--- config.mk ---
export PLATFORM = asap7
export DESIGN_NAME = dpram_port_arbiter
export DESIGN_NICKNAME = d
export VERILOG_FILES = /design/src/rtl/dpram_port_arbiter.sv
export SDC_FILE = /design/constraint.sdc
export NUM_CORES = 1
export LEC_CHECK = 0
export BUFFER_PORTS_ARGS = -buffer_cell BUFx2_ASAP7_75t_R
export CELL_PAD_IN_SITES_DETAIL_PLACEMENT = 1
export CELL_PAD_IN_SITES_GLOBAL_PLACEMENT = 2
export CORE_MARGIN = 1.2
export CORE_UTILIZATION = 15
export CORNER = TC
export DETAILED_ROUTE_END_ITERATION = 10
export GPL_TIMING_DRIVEN = 0
export HOLD_SLACK_MARGIN = 6.0
export PLACE_DENSITY_LB_ADDON = 0.12
export SETUP_SLACK_MARGIN = 50.0
export SLEW_MARGIN = 20
export SYNTH_ARGS = -nofsm -noshare
export SYNTH_HDL_FRONTEND = slang
export SYNTH_SLANG_ARGS = --single-unit
--- constraint.sdc ---
# times in ps, capacitances in fF
create_clock -name clk -period 280 [get_ports clk]
set_input_delay 84 -clock clk [delete_from_list [all_inputs] [get_ports clk]]
set_output_delay 84 -clock clk [all_outputs]
set_load 1 [all_outputs]
--- src/rtl/dpram_port_arbiter.sv ---
// rtl/dpram_port_arbiter.sv - two-client arbiter sharing one synchronous single-port RAM
module dpram_port_arbiter #(
   parameter int ADDR_W    = 10,
   parameter int DATA_W    = 16,
   parameter int BURST_MAX = 4
) (
   input  logic              clk,
   input  logic              reset,
   input  logic              req0,
   input  logic              we0,
   input  logic [ADDR_W-1:0] addr0,
   input  logic [DATA_W-1:0] wdata0,
   input  logic              req1,
   input  logic              we1,
   input  logic [ADDR_W-1:0] addr1,
   input  logic [DATA_W-1:0] wdata1,
   output logic              gnt0,
   output logic              gnt1,
   output logic              rvalid0,
   output logic              rvalid1,
   output logic [DATA_W-1:0] rdata,
   output logic [ADDR_W-1:0] ram_addr,
   output logic [DATA_W-1:0] ram_din,
   output logic              ram_wen,
   input  logic [DATA_W-1:0] ram_dout
);

   localparam int CNT_W = $clog2(BURST_MAX + 1);
   localparam logic [CNT_W-1:0] CNT_MAX = CNT_W'(BURST_MAX);

   localparam logic [1:0] IDLE = 2'd0;
   localparam logic [1:0] OWN0 = 2'd1;
   localparam logic [1:0] OWN1 = 2'd2;

   logic [1:0]       state;
   logic [1:0]       state_nxt;
   logic [CNT_W-1:0] burst_cnt;
   logic [CNT_W-1:0] cnt_inc;
   logic             burst_done;
   logic             last_owner;
   logic             xfer0;
   logic             xfer1;

   // Grants are decodes of the state register, so they change only at the clock edge.
   assign gnt0  = (state == OWN0);
   assign gnt1  = (state == OWN1);
   assign xfer0 = gnt0 & req0;
   assign xfer1 = gnt1 & req1;

   // Read data comes straight from the RAM; rvalid marks whose result it is.
   assign rdata = ram_dout;

   // Count including the transfer happening now, so the switch lands right after the last allowed one.
   assign cnt_inc    = (burst_cnt == CNT_MAX) ? burst_cnt : burst_cnt + CNT_W'(1);
   assign burst_done = (cnt_inc == CNT_MAX);

   // Next-owner selection; ties from IDLE go to the client that did not own last.
   always_comb begin
      state_nxt = state;
      case (state)
         IDLE: begin
            if (req0 && req1) begin
               state_nxt = last_owner ? OWN0 : OWN1;
            end else if (req0) begin
               state_nxt = OWN0;
            end else if (req1) begin
               state_nxt = OWN1;
            end
         end
         OWN0: begin
            if (req0) begin
               if (req1 && burst_done) begin
                  state_nxt = OWN1;
               end
            end else begin
               state_nxt = req1 ? OWN1 : IDLE;
            end
         end
         OWN1: begin
            if (req1) begin
               if (req0 && burst_done) begin
                  state_nxt = OWN0;
               end
            end else begin
               state_nxt = req0 ? OWN0 : IDLE;
            end
         end
         default: state_nxt = IDLE;
      endcase
   end

   // RAM port is steered from whichever client is transferring; idle drive is all zeros.
   always_comb begin
      ram_addr = '0;
      ram_din  = '0;
      ram_wen  = 1'b0;
      if (xfer0) begin
         ram_addr = addr0;
         ram_din  = wdata0;
         ram_wen  = we0 & ~reset;
      end else if (xfer1) begin
         ram_addr = addr1;
         ram_din  = wdata1;
         ram_wen  = we1 & ~reset;
      end
   end

   // Ownership state, burst counter, tie-break history and read-valid pipeline.
   always_ff @(posedge clk) begin
      if (reset) begin
         state      <= IDLE;
         burst_cnt  <= '0;
         last_owner <= 1'b1;
         rvalid0    <= 1'b0;
         rvalid1    <= 1'b0;
      end else begin
         state   <= state_nxt;
         rvalid0 <= xfer0 & ~we0;
         rvalid1 <= xfer1 & ~we1;
         if (state_nxt != state) begin
            burst_cnt <= '0;
         end else if (xfer0 || xfer1) begin
            burst_cnt <= cnt_inc;
         end
         if (state_nxt == OWN0 && state != OWN0) begin
            last_owner <= 1'b0;
         end else if (state_nxt == OWN1 && state != OWN1) begin
            last_owner <= 1'b1;
         end
      end
   end

endmodule

==> results.cfg, run 1 <==
[power]
switching_share = 0.302
clock_power_share = 0.160
power_frac_comb = 0.561
seq_power_share = 0.279
p_leak_nw = 28.0
switching_power_w = 0.0000423
intPower_w = 0.0000976
ir_drop_mv = 1.41
power_density_nw_per_um2 = 5450

[route]
drc = 0
viasPerCell = 5.77
wl_per_cell_um = 2.06
ant_nets = 0
drt_iter0_drc = 35
totalWireLength_um = 629
dr.pass1.iters = 2
vias = 1761

[synth]
synth.top_cell.area_share = 0.255
async_reset_ff_frac = 0
synth_area_leader_cell = AO32x1
yosys-top-cells-area = AO32x1, DFFHQNx1, BUFx2
synthCells = 116
synth_flop_cell = DFFHQNx1
synth_commonest_cells = AO32x1, BUFx2, DFFHQNx1
synth_cell_types = 24
syn_nets = 190
syn_area_per_cell_um2 = 0.110
synth_warnings = 1
synth_seq_area_share = 0.182
synth.cell_area_um2 = 12.8
yosysMostFrequentCell = AO32x1
ys_seq_elements = 8

[sta]
drv_slew = 0
tightest_slew_ps = 59.0
final.setup.worst_slack_ps = -43.5
slew_headroom = 0.816
finalCritPeriodShare = 1.16
hold_viol = 0
setup_violations = 29
tns_ps = -1110
max_freq_ghz = 3.09
rsz0062_at_grt = true
post-route-min-period_ps = 323
skew_ps = 2.34

[die]
die_w_um = 11.6
core_area_um2 = 81.8
fp-row-count = 33
start_util = 0.157
design.portCount = 121
die-area_um2 = 136
die_h_um = 11.6

[layout]
design_area_um2 = 25.7
utilization = 0.314
n_fill_cell = 532
diodes = 0
syn2layout_area_growth_pct = 100
layout.nets = 315
drive_gt1_frac = 0.736

[place]
placed_area_um2 = 22.7
place_congestion = 0.516
io_buffers = 103
hpwl_um = 512
dp_slack_ps = -40.6

[clock_network]
clock-sinks = 8
numCtsBuffers = 3
cts.hold.buffers_added = 0
h-tree-depth = 1
clockRootBuffer = BUFx2
cts_tree = built
clkLatencyLatePin_ps = 38
clockBufferDepth = 2
cts.clk_slew.worst_paths_ps = 16

[worst_setup_path]
worstSetupStartpointType = register
timing_worst_setup_path_type = reg -> out
r2r_end = burst_cnt[0]
worst-endpoint-arrival_ps = 239
r2r_setup_slack_ps = 10
timing.rr.start = state[0]
critPathMaxFanout = 6
end_kind = output pin
worstRegToRegCells = 8
worstPathRequired_ps = 196

[global_route]
grt_pass1_vias = 1826
grt-ovfl-total = 0
grt_util_all_layers = 0.0539
grt_pass1_wl_um = 924
grt_max_degree = 11

[outcome]
outcome = finished, violations left
violations = setup timing

[flow_run]
maxCapViolCount = 0

[hold_path]
hold_end = last_owner
hp-start = last_owner
hold_class = reg -> reg
hold_depth = 1
[power groups by stage]
| stage | Clock, W | Combinational, W | Sequential [W] |
|---|---|---|---|
| finish | 0.0000224 | 0.0000784 | 0.0000390 |
| detailed placement | 0 | 0.0000624 | 0.0000401 |
| floorplan | 0 | 0.0000335 | 0.0000397 |
| global placement | 0 | 0.0000627 | 0.0000403 |
| CTS | 0.0000226 | 0.0000744 | 0.0000390 |
| global route | 0.0000242 | 0.0000825 | 0.0000392 |
[critical path, stage by stage, from the launching register on]
cell and delay (ps):
DFFHQNx2 75, INVx2 17, AND3x4 30, BUFx6f 19, BUFx6f 16, AO32x1 24, BUFx3 18
[sequential cells by signal, summed over array words and instances, names as in the netlist]
register,flops
burst_cnt,3
last_owner,1
rvalid0,1
rvalid1,1
state,2
[per-layer routing]
| metal | vias to the layer above | routed length, um | GRT usage | part of all wire |
|---|---|---|---|---|
| M1 | 679 | - | - | - |
| M2 | 869 | 210 | 0.102 | 0.33 |
| M3 | 131 | 253 | 0.0972 | 0.40 |
| M4 | 80 | 66 | 0.0256 | 0.10 |
| M5 | 2 | 98 | 0.0431 | 0.16 |
| M6 | 0 | 0 | 0 | 0 |
| M7 | - | 0 | 0 | 0 |
[how the worst max path moves through the flow]
stage                         from     endpoint  slack, ps
final                     state[0]  ram_addr[9]        -43
after global routing      state[0]      ram_wen        -53
after CTS                 state[0]      ram_wen        -43
after detailed placement      req0      ram_wen        -41
after global placement        req0      ram_wen        -42
after floorplan           state[0]      ram_wen          9
[cells in the final DEF, fill, tap and decap left out, types with 2 or more instances in the layout]
master / instances
OR3x1: 3
AO21x1: 2
DFFHQNx1: 7
BUFx3: 29
AND3x4: 2
AND2x4: 2
AND3x1: 5
INVx2: 5
BUFx4f: 2
BUFx6f: 10
BUFx12f: 2
OA21x2: 6
INVx1: 6
AND2x2: 3
BUFx2: 104
OAI21x1: 2
OA211x2: 3
AO32x1: 28
AND3x2: 3
NAND2x1: 4
[per-stage QoR]
| step | hold slack (ps) | instances | total power [W] |
|---|---|---|---|
| after floorplan | 58.6 | 116 | 0.0000732 |
| after global placement | 64.3 | 285 | 0.000103 |
| after detailed placement | 62.8 | 285 | 0.000103 |
| after CTS | 63.5 | 300 | 0.000136 |
| after global routing | 64.8 | 305 | 0.000146 |
| final | 64.1 | 305 | 0.000140 |
[logic make-up after synthesis]
family                    after synthesis  share of synthesized area
and+or+nand+nor                        24                      0.175
xor gates and xnor gates                2                     0.0262
AOI/OAI and AO/OA                      45                      0.414
DFF                                     8                      0.182
buffers and inverters                  37                      0.203
[timing repair]
item	4_1_cts	5_1_grt
pin swaps	5	6
cloned	2	0
gates resized for setup	34	8
endpoints found under the hold margin	0	0
setup endpoints to repair	31	34
setup buffers	10	5
[layout make-up]
type,count,area (um2),area share
well taps,66,1.92,0.0749
plain buffers,26,2.55,0.0993
clock buffers,3,0.219,0.00851
repair buffers,120,9.87,0.384
inverters,11,0.554,0.0216
multi-input cells,71,8.22,0.320
flip-flops and latches,8,2.35,0.0914
No activity file was read; power rests on OpenSTA's default activity.
==> inputs of run 2 (changes only) <==
- BUFFER_PORTS_ARGS: -buffer_cell BUFx2_ASAP7_75t_R -> -buffer_cell BUFx4_ASAP7_75t_R
- CELL_PAD_IN_SITES_DETAIL_PLACEMENT: 1 -> default
- CELL_PAD_IN_SITES_GLOBAL_PLACEMENT: 2 -> default
- CORE_UTILIZATION: 15 -> 32
- SETUP_SLACK_MARGIN: 50.0 -> default
==> run 2 against run 1 <==
The run still ends with setup timing unresolved. Die area shrank 44%. Combinational power grew 7.3%. Count of clock-buffer cells in the layout is the same. Final area grew 3.3%. Sequential cell count is the same. Routed wire length shrank 10%. Sequential power shrank 1%. Hold slack is essentially flat. Power grew 4.0%. Register-to-register slack gained 29 ps. Largest cell class unchanged. Largest power group unchanged.
==> results.cfg, run 2 (synthesized netlist as in run 1, its figures left out) <==
[sta]
setup_violations = 27
holdWs_ps = 64.2
hold_viol = 0
drv_slew = 0
max_freq_ghz = 3.07
slew_headroom = 0.821
rsz0062_at_grt = true
final.setup.worst_slack_ps = -46.1
finalCritPeriodShare = 1.16
post-route-min-period_ps = 326
tightest_slew_ps = 57.3
skew_ps = 1.76

[power]
ir_drop_mv = 1.54
intPower_w = 0.000104
power_frac_comb = 0.578
p_leak_nw = 30.8
switching_power_w = 0.0000413
power_density_nw_per_um2 = 5480
clock_power_share = 0.158
switching_share = 0.283
seq_power_share = 0.264

[route]
drt_iter0_drc = 26
dr.pass1.iters = 4
viasPerCell = 6.42
totalWireLength_um = 564
drc = 0
vias = 1778
wl_per_cell_um = 2.04
ant_nets = 0

[die]
die_h_um = 8.73
core_area_um2 = 37.2
die_w_um = 8.73
fp-row-count = 22
start_util = 0.344
design.portCount = 121
die-area_um2 = 76.2

[worst_setup_path]
critPathMaxFanout = 7
r2r_end = burst_cnt[0]
worstPathRequired_ps = 196
crit_end = ram_wen
r2r_setup_slack_ps = 39
worstSetupStartpointType = register
startpoint = state[1]
worst-endpoint-arrival_ps = 242
timing.rr.start = state[0]
worstRegToRegCells = 6
timing_worst_setup_path_type = reg -> out
end_kind = output pin

[layout]
largest_reg_flops = 3
largestRegisters = burst_cnt x3, state x2
n_fill_cell = 195
drive_gt1_frac = 0.725
regMostFlops = burst_cnt
layout.nets = 309
mostFrequentLayoutCell = BUFx4
syn2layout_area_growth_pct = 107
utilization = 0.714
diodes = 0
final_cell_mix = BUFx4, AO32x1, BUFx2, BUFx3, BUFx6f
design_area_um2 = 26.6

[outcome]
outcome = finished, violations left
violations = setup timing

[clock_network]
clockRootBuffer = BUFx2
clkLatencyLatePin_ps = 38
clockBufferDepth = 2
numCtsBuffers = 3
cts_tree = built
h-tree-depth = 1
clock-sinks = 8
cts.clk_slew.worst_paths_ps = 16

[flow_run]
maxCapViolCount = 0

[hold_path]
hold_class = reg -> reg

[global_route]
grt-ovfl-total = 0
grt_util_m3 = 0.166
use_m4 = 0.0698
grt_util_all_layers = 0.0870
grt_max_degree = 11
grt_pass1_wl_um = 852
grt_pass1_vias = 1745
grt_use_m2 = 0.151
grt-busiest-layer = M3

[place]
place_congestion = 0.547
placed_area_um2 = 24.7
io_buffers = 103
hpwl_um = 462
-- run 2: cell types whose count changed in the layout (fill, tap and decap cells not counted), moves of 2 or more --
cell     previous run  this run
BUFx4               1        97
BUFx4f              2         5
BUFx3              29         9
BUFx12f             2         0
BUFx2             104        23
BUFx6f             10         8
-- run 2: worst min path at each step --
stage	start	to	slack (ps)	depth (start not counted)
finish	last_owner	last_owner	64	1
global route	last_owner	last_owner	65	1
CTS	last_owner	last_owner	63	1
detailed placement	last_owner	last_owner	63	1
global placement	last_owner	last_owner	62	1
floorplan	last_owner	last_owner	59	1
-- run 2: worst max-delay path, stage by stage (launching register included) --
cell      delay [ps]
DFFHQNx1          59
BUFx3             26
AND3x4            31
BUFx6f            21
AO32x1            28
AND2x2            21
BUFx6f            17
-- run 2: what timing repair did --
action,4_1_cts,5_1_grt
pin swaps,7,4
resized for setup,22,1
cloned,2,0
endpoints found under the hold margin,0,0
hold buffers,0,0
setup endpoints to repair,28,28
setup buffers,8,1
-- run 2: layer usage --
layer | routed length (um) | part of all wire
M4 | 99 | 0.18
M7 | 0 | 0
M6 | 0 | 0
M5 | 57 | 0.10
M2 | 158 | 0.28
M3 | 248 | 0.44
-- run 2: per-stage QoR --
stage	instances	TNS, ps	setup slack [ps]	total power, W
2_1_floorplan	116	0	0.650	0.0000714
3_3_place_gp	263	-986	-48.2	0.000113
3_5_place_dp	263	-1032	-48.9	0.000114
4_1_cts	276	-1127	-45.9	0.000145
5_1_grt	277	-1324	-54.0	0.000150
6_report	277	-1142	-46.1	0.000146
-- run 2: final cells by class --
cell class | instances | area [um2] | area share
timing repair buffer | 114 | 11.8 | 0.444
multi-input combinational | 71 | 8.05 | 0.303
sequential | 8 | 2.35 | 0.0884
buffer | 26 | 2.32 | 0.0873
tap | 44 | 1.28 | 0.0483
inverter | 11 | 0.554 | 0.0209
clock buffer | 3 | 0.219 | 0.00824
-- run 2: power by group through the flow --
stage	clock (W)	combinational, W	sequential (W)
detailed placement	0	0.0000741	0.0000399
global placement	0	0.0000733	0.0000399
CTS	0.0000230	0.0000832	0.0000385
finish	0.0000230	0.0000841	0.0000385
global route	0.0000244	0.0000874	0.0000385
floorplan	0	0.0000318	0.0000396
==> inputs of run 3 (changes only) <==
- CAP_MARGIN: default -> 20
- CORE_UTILIZATION: 32 -> 38
- clock period: 280 -> 390 ps (I/O delays scaled with it)
==> run 3 against run 2 <==
The flow now finishes without violations. Routed wire length is 4.4% higher. Combinational power is 33% lower. Final area shrank 4.0%. Power decreased by 31%. Sequential share of layout area is 0.36 points higher. Critical path type is now in -> out. Highest routed layer unchanged.
==> results.cfg, run 3 (synthesized netlist as in run 1, its figures left out) <==
[route]
drc = 0
wl_m4_um = 94
viasPerCell = 6.48
vias = 1743
dr.pass1.iters = 3
ant_nets = 0
highest_layer = M5
wl_m3_um = 270
drt-m2-wl_um = 144
wl_per_cell_um = 2.19
totalWireLength_um = 589
drt_iter0_drc = 42

[die]
core_area_um2 = 30.9
fp-row-count = 20
design.portCount = 121
die-area_um2 = 67.4
start_util = 0.415
die_w_um = 8.21
die_h_um = 8.21

[sta]
finalCritPeriodShare = 0.992
rsz0062_at_grt = true
slew_headroom = 0.818
skew_ps = 1.98
max_freq_ghz = 2.59
tns_ps = 0
tightest_slew_ps = 58.4
post-route-min-period_ps = 387
hold_viol = 0
setup_violations = 0
drv_slew = 0
holdWs_ps = 62.5

[hold_path]
hold_end = last_owner
hold_depth = 1
hp-start = last_owner
hold_class = reg -> reg

[worst_setup_path]
end_kind = output pin
timing_worst_setup_path_type = in -> out
worstSetupStartpointType = input port
worstPathRequired_ps = 273
r2r_setup_slack_ps = 144
timing.rr.start = state[1]
critPathMaxFanout = 6
path_buf_inv = 3
startpoint = req0
crit_path_frequent_cell = BUFx4
crit_family = buffers and inverters
crit_chain = BUFx4, AND3x4, BUFx6f, AO32x1, AND2x2, BUFx4
cp_slowest_stage_delay_ps = 31
r2r_end = burst_cnt[1]
worst-endpoint-arrival_ps = 270
crit_path_top_delay_cell = AND3x4
worstRegToRegCells = 7

[clock_network]
cts_tree = built
clkLatencyLatePin_ps = 39
cts.clk_slew.worst_paths_ps = 16
numCtsBuffers = 3
h-tree-depth = 1
clockBufferDepth = 2
clockRootBuffer = BUFx2
cts.hold.buffers_added = 0
clock-sinks = 8

[global_route]
grt_max_degree = 11
grt-ovfl-total = 0
grt_pass1_vias = 1827
grt_pass1_wl_um = 869
grt_util_all_layers = 0.104

[layout]
largest_reg_flops = 3
mostFrequentLayoutCell = BUFx4
syn2layout_area_growth_pct = 99.0
diodes = 0
n_fill_cell = 140
regMostFlops = burst_cnt
final_cell_mix = BUFx4, AO32x1, BUFx2, BUFx3, DFFHQNx1
largestRegisters = burst_cnt x3, state x2
layout.nets = 305
drive_gt1_frac = 0.721

[power]
power_density_nw_per_um2 = 3950
p_leak_nw = 28.7
ir_drop_mv = 2.87

[place]
hpwl_um = 510
place_congestion = 0.570
io_buffers = 103

[flow_run]
maxCapViolCount = 0

[outcome]
outcome = completed
==> run 3: worst max path at each step <==
stage,to,slack (ps),cells after the start
2_1_floorplan,ram_addr[0],43,4
3_3_place_gp,ram_wen,-14,6
3_5_place_dp,ram_wen,-15,6
4_1_cts,ram_wen,-1,6
5_1_grt,ram_wen,-1,6
6_report,ram_wen,3,6
==> run 3: metrics by stage <==
stage | util | setup slack [ps] | total power, W | cells | cell area, um2
3_5_place_dp | 0.792 | -15.1 | 0.0000820 | 259 | 24.5
6_report | 0.825 | 3.30 | 0.000101 | 269 | 25.5
2_1_floorplan | - | 43.1 | 0.0000510 | 116 | 12.8
4_1_cts | 0.805 | -1.34 | 0.0000986 | 263 | 24.9
5_1_grt | 0.825 | -1.02 | 0.000104 | 269 | 25.5
3_3_place_gp | 0.792 | -13.6 | 0.0000809 | 259 | 24.5
==> run 3: area by class of cell <==
| class | count | area, um2 | share of cell area |
|---|---|---|---|
| Timing Repair Buffer | 110 | 11.1 | 0.436 |
| Multi-Input combinational cell | 71 | 7.99 | 0.313 |
| Sequential cell | 8 | 2.35 | 0.0921 |
| Buffer | 26 | 2.11 | 0.0829 |
| Tap cell | 40 | 1.17 | 0.0457 |
| Inverter | 11 | 0.554 | 0.0217 |
| Clock buffer | 3 | 0.219 | 0.00858 |
==> run 3: what timing repair did <==
| item | 4_1_cts | 5_1_grt |
|---|---|---|
| pin swaps | 0 | 1 |
| setup buffers | 1 | 5 |
| gates cloned | 0 | 1 |
| endpoints found under the setup margin | 10 | 20 |
| endpoints found under the hold margin | 0 | 0 |
| gates resized for setup | 3 | 2 |
==> run 3: power by group <==
part	leakage, nW	switching (W)	internal, W	total [W]
combinational	26.6	0.0000188	0.0000376	0.0000565
clock	0.205	0.00000873	0.00000787	0.0000166
sequential	1.82	0.00000158	0.0000261	0.0000277
total	28.7	0.0000291	0.0000716	0.000101
==> run 3: layer usage <==
| metal | GRT usage | up-vias |
|---|---|---|
| M7 | 0 | - |
| M6 | 0 | 0 |
| M5 | 0.0726 | 0 |
| M1 | - | 660 |
| M4 | 0.0871 | 73 |
| M3 | 0.207 | 172 |
| M2 | 0.152 | 838 |
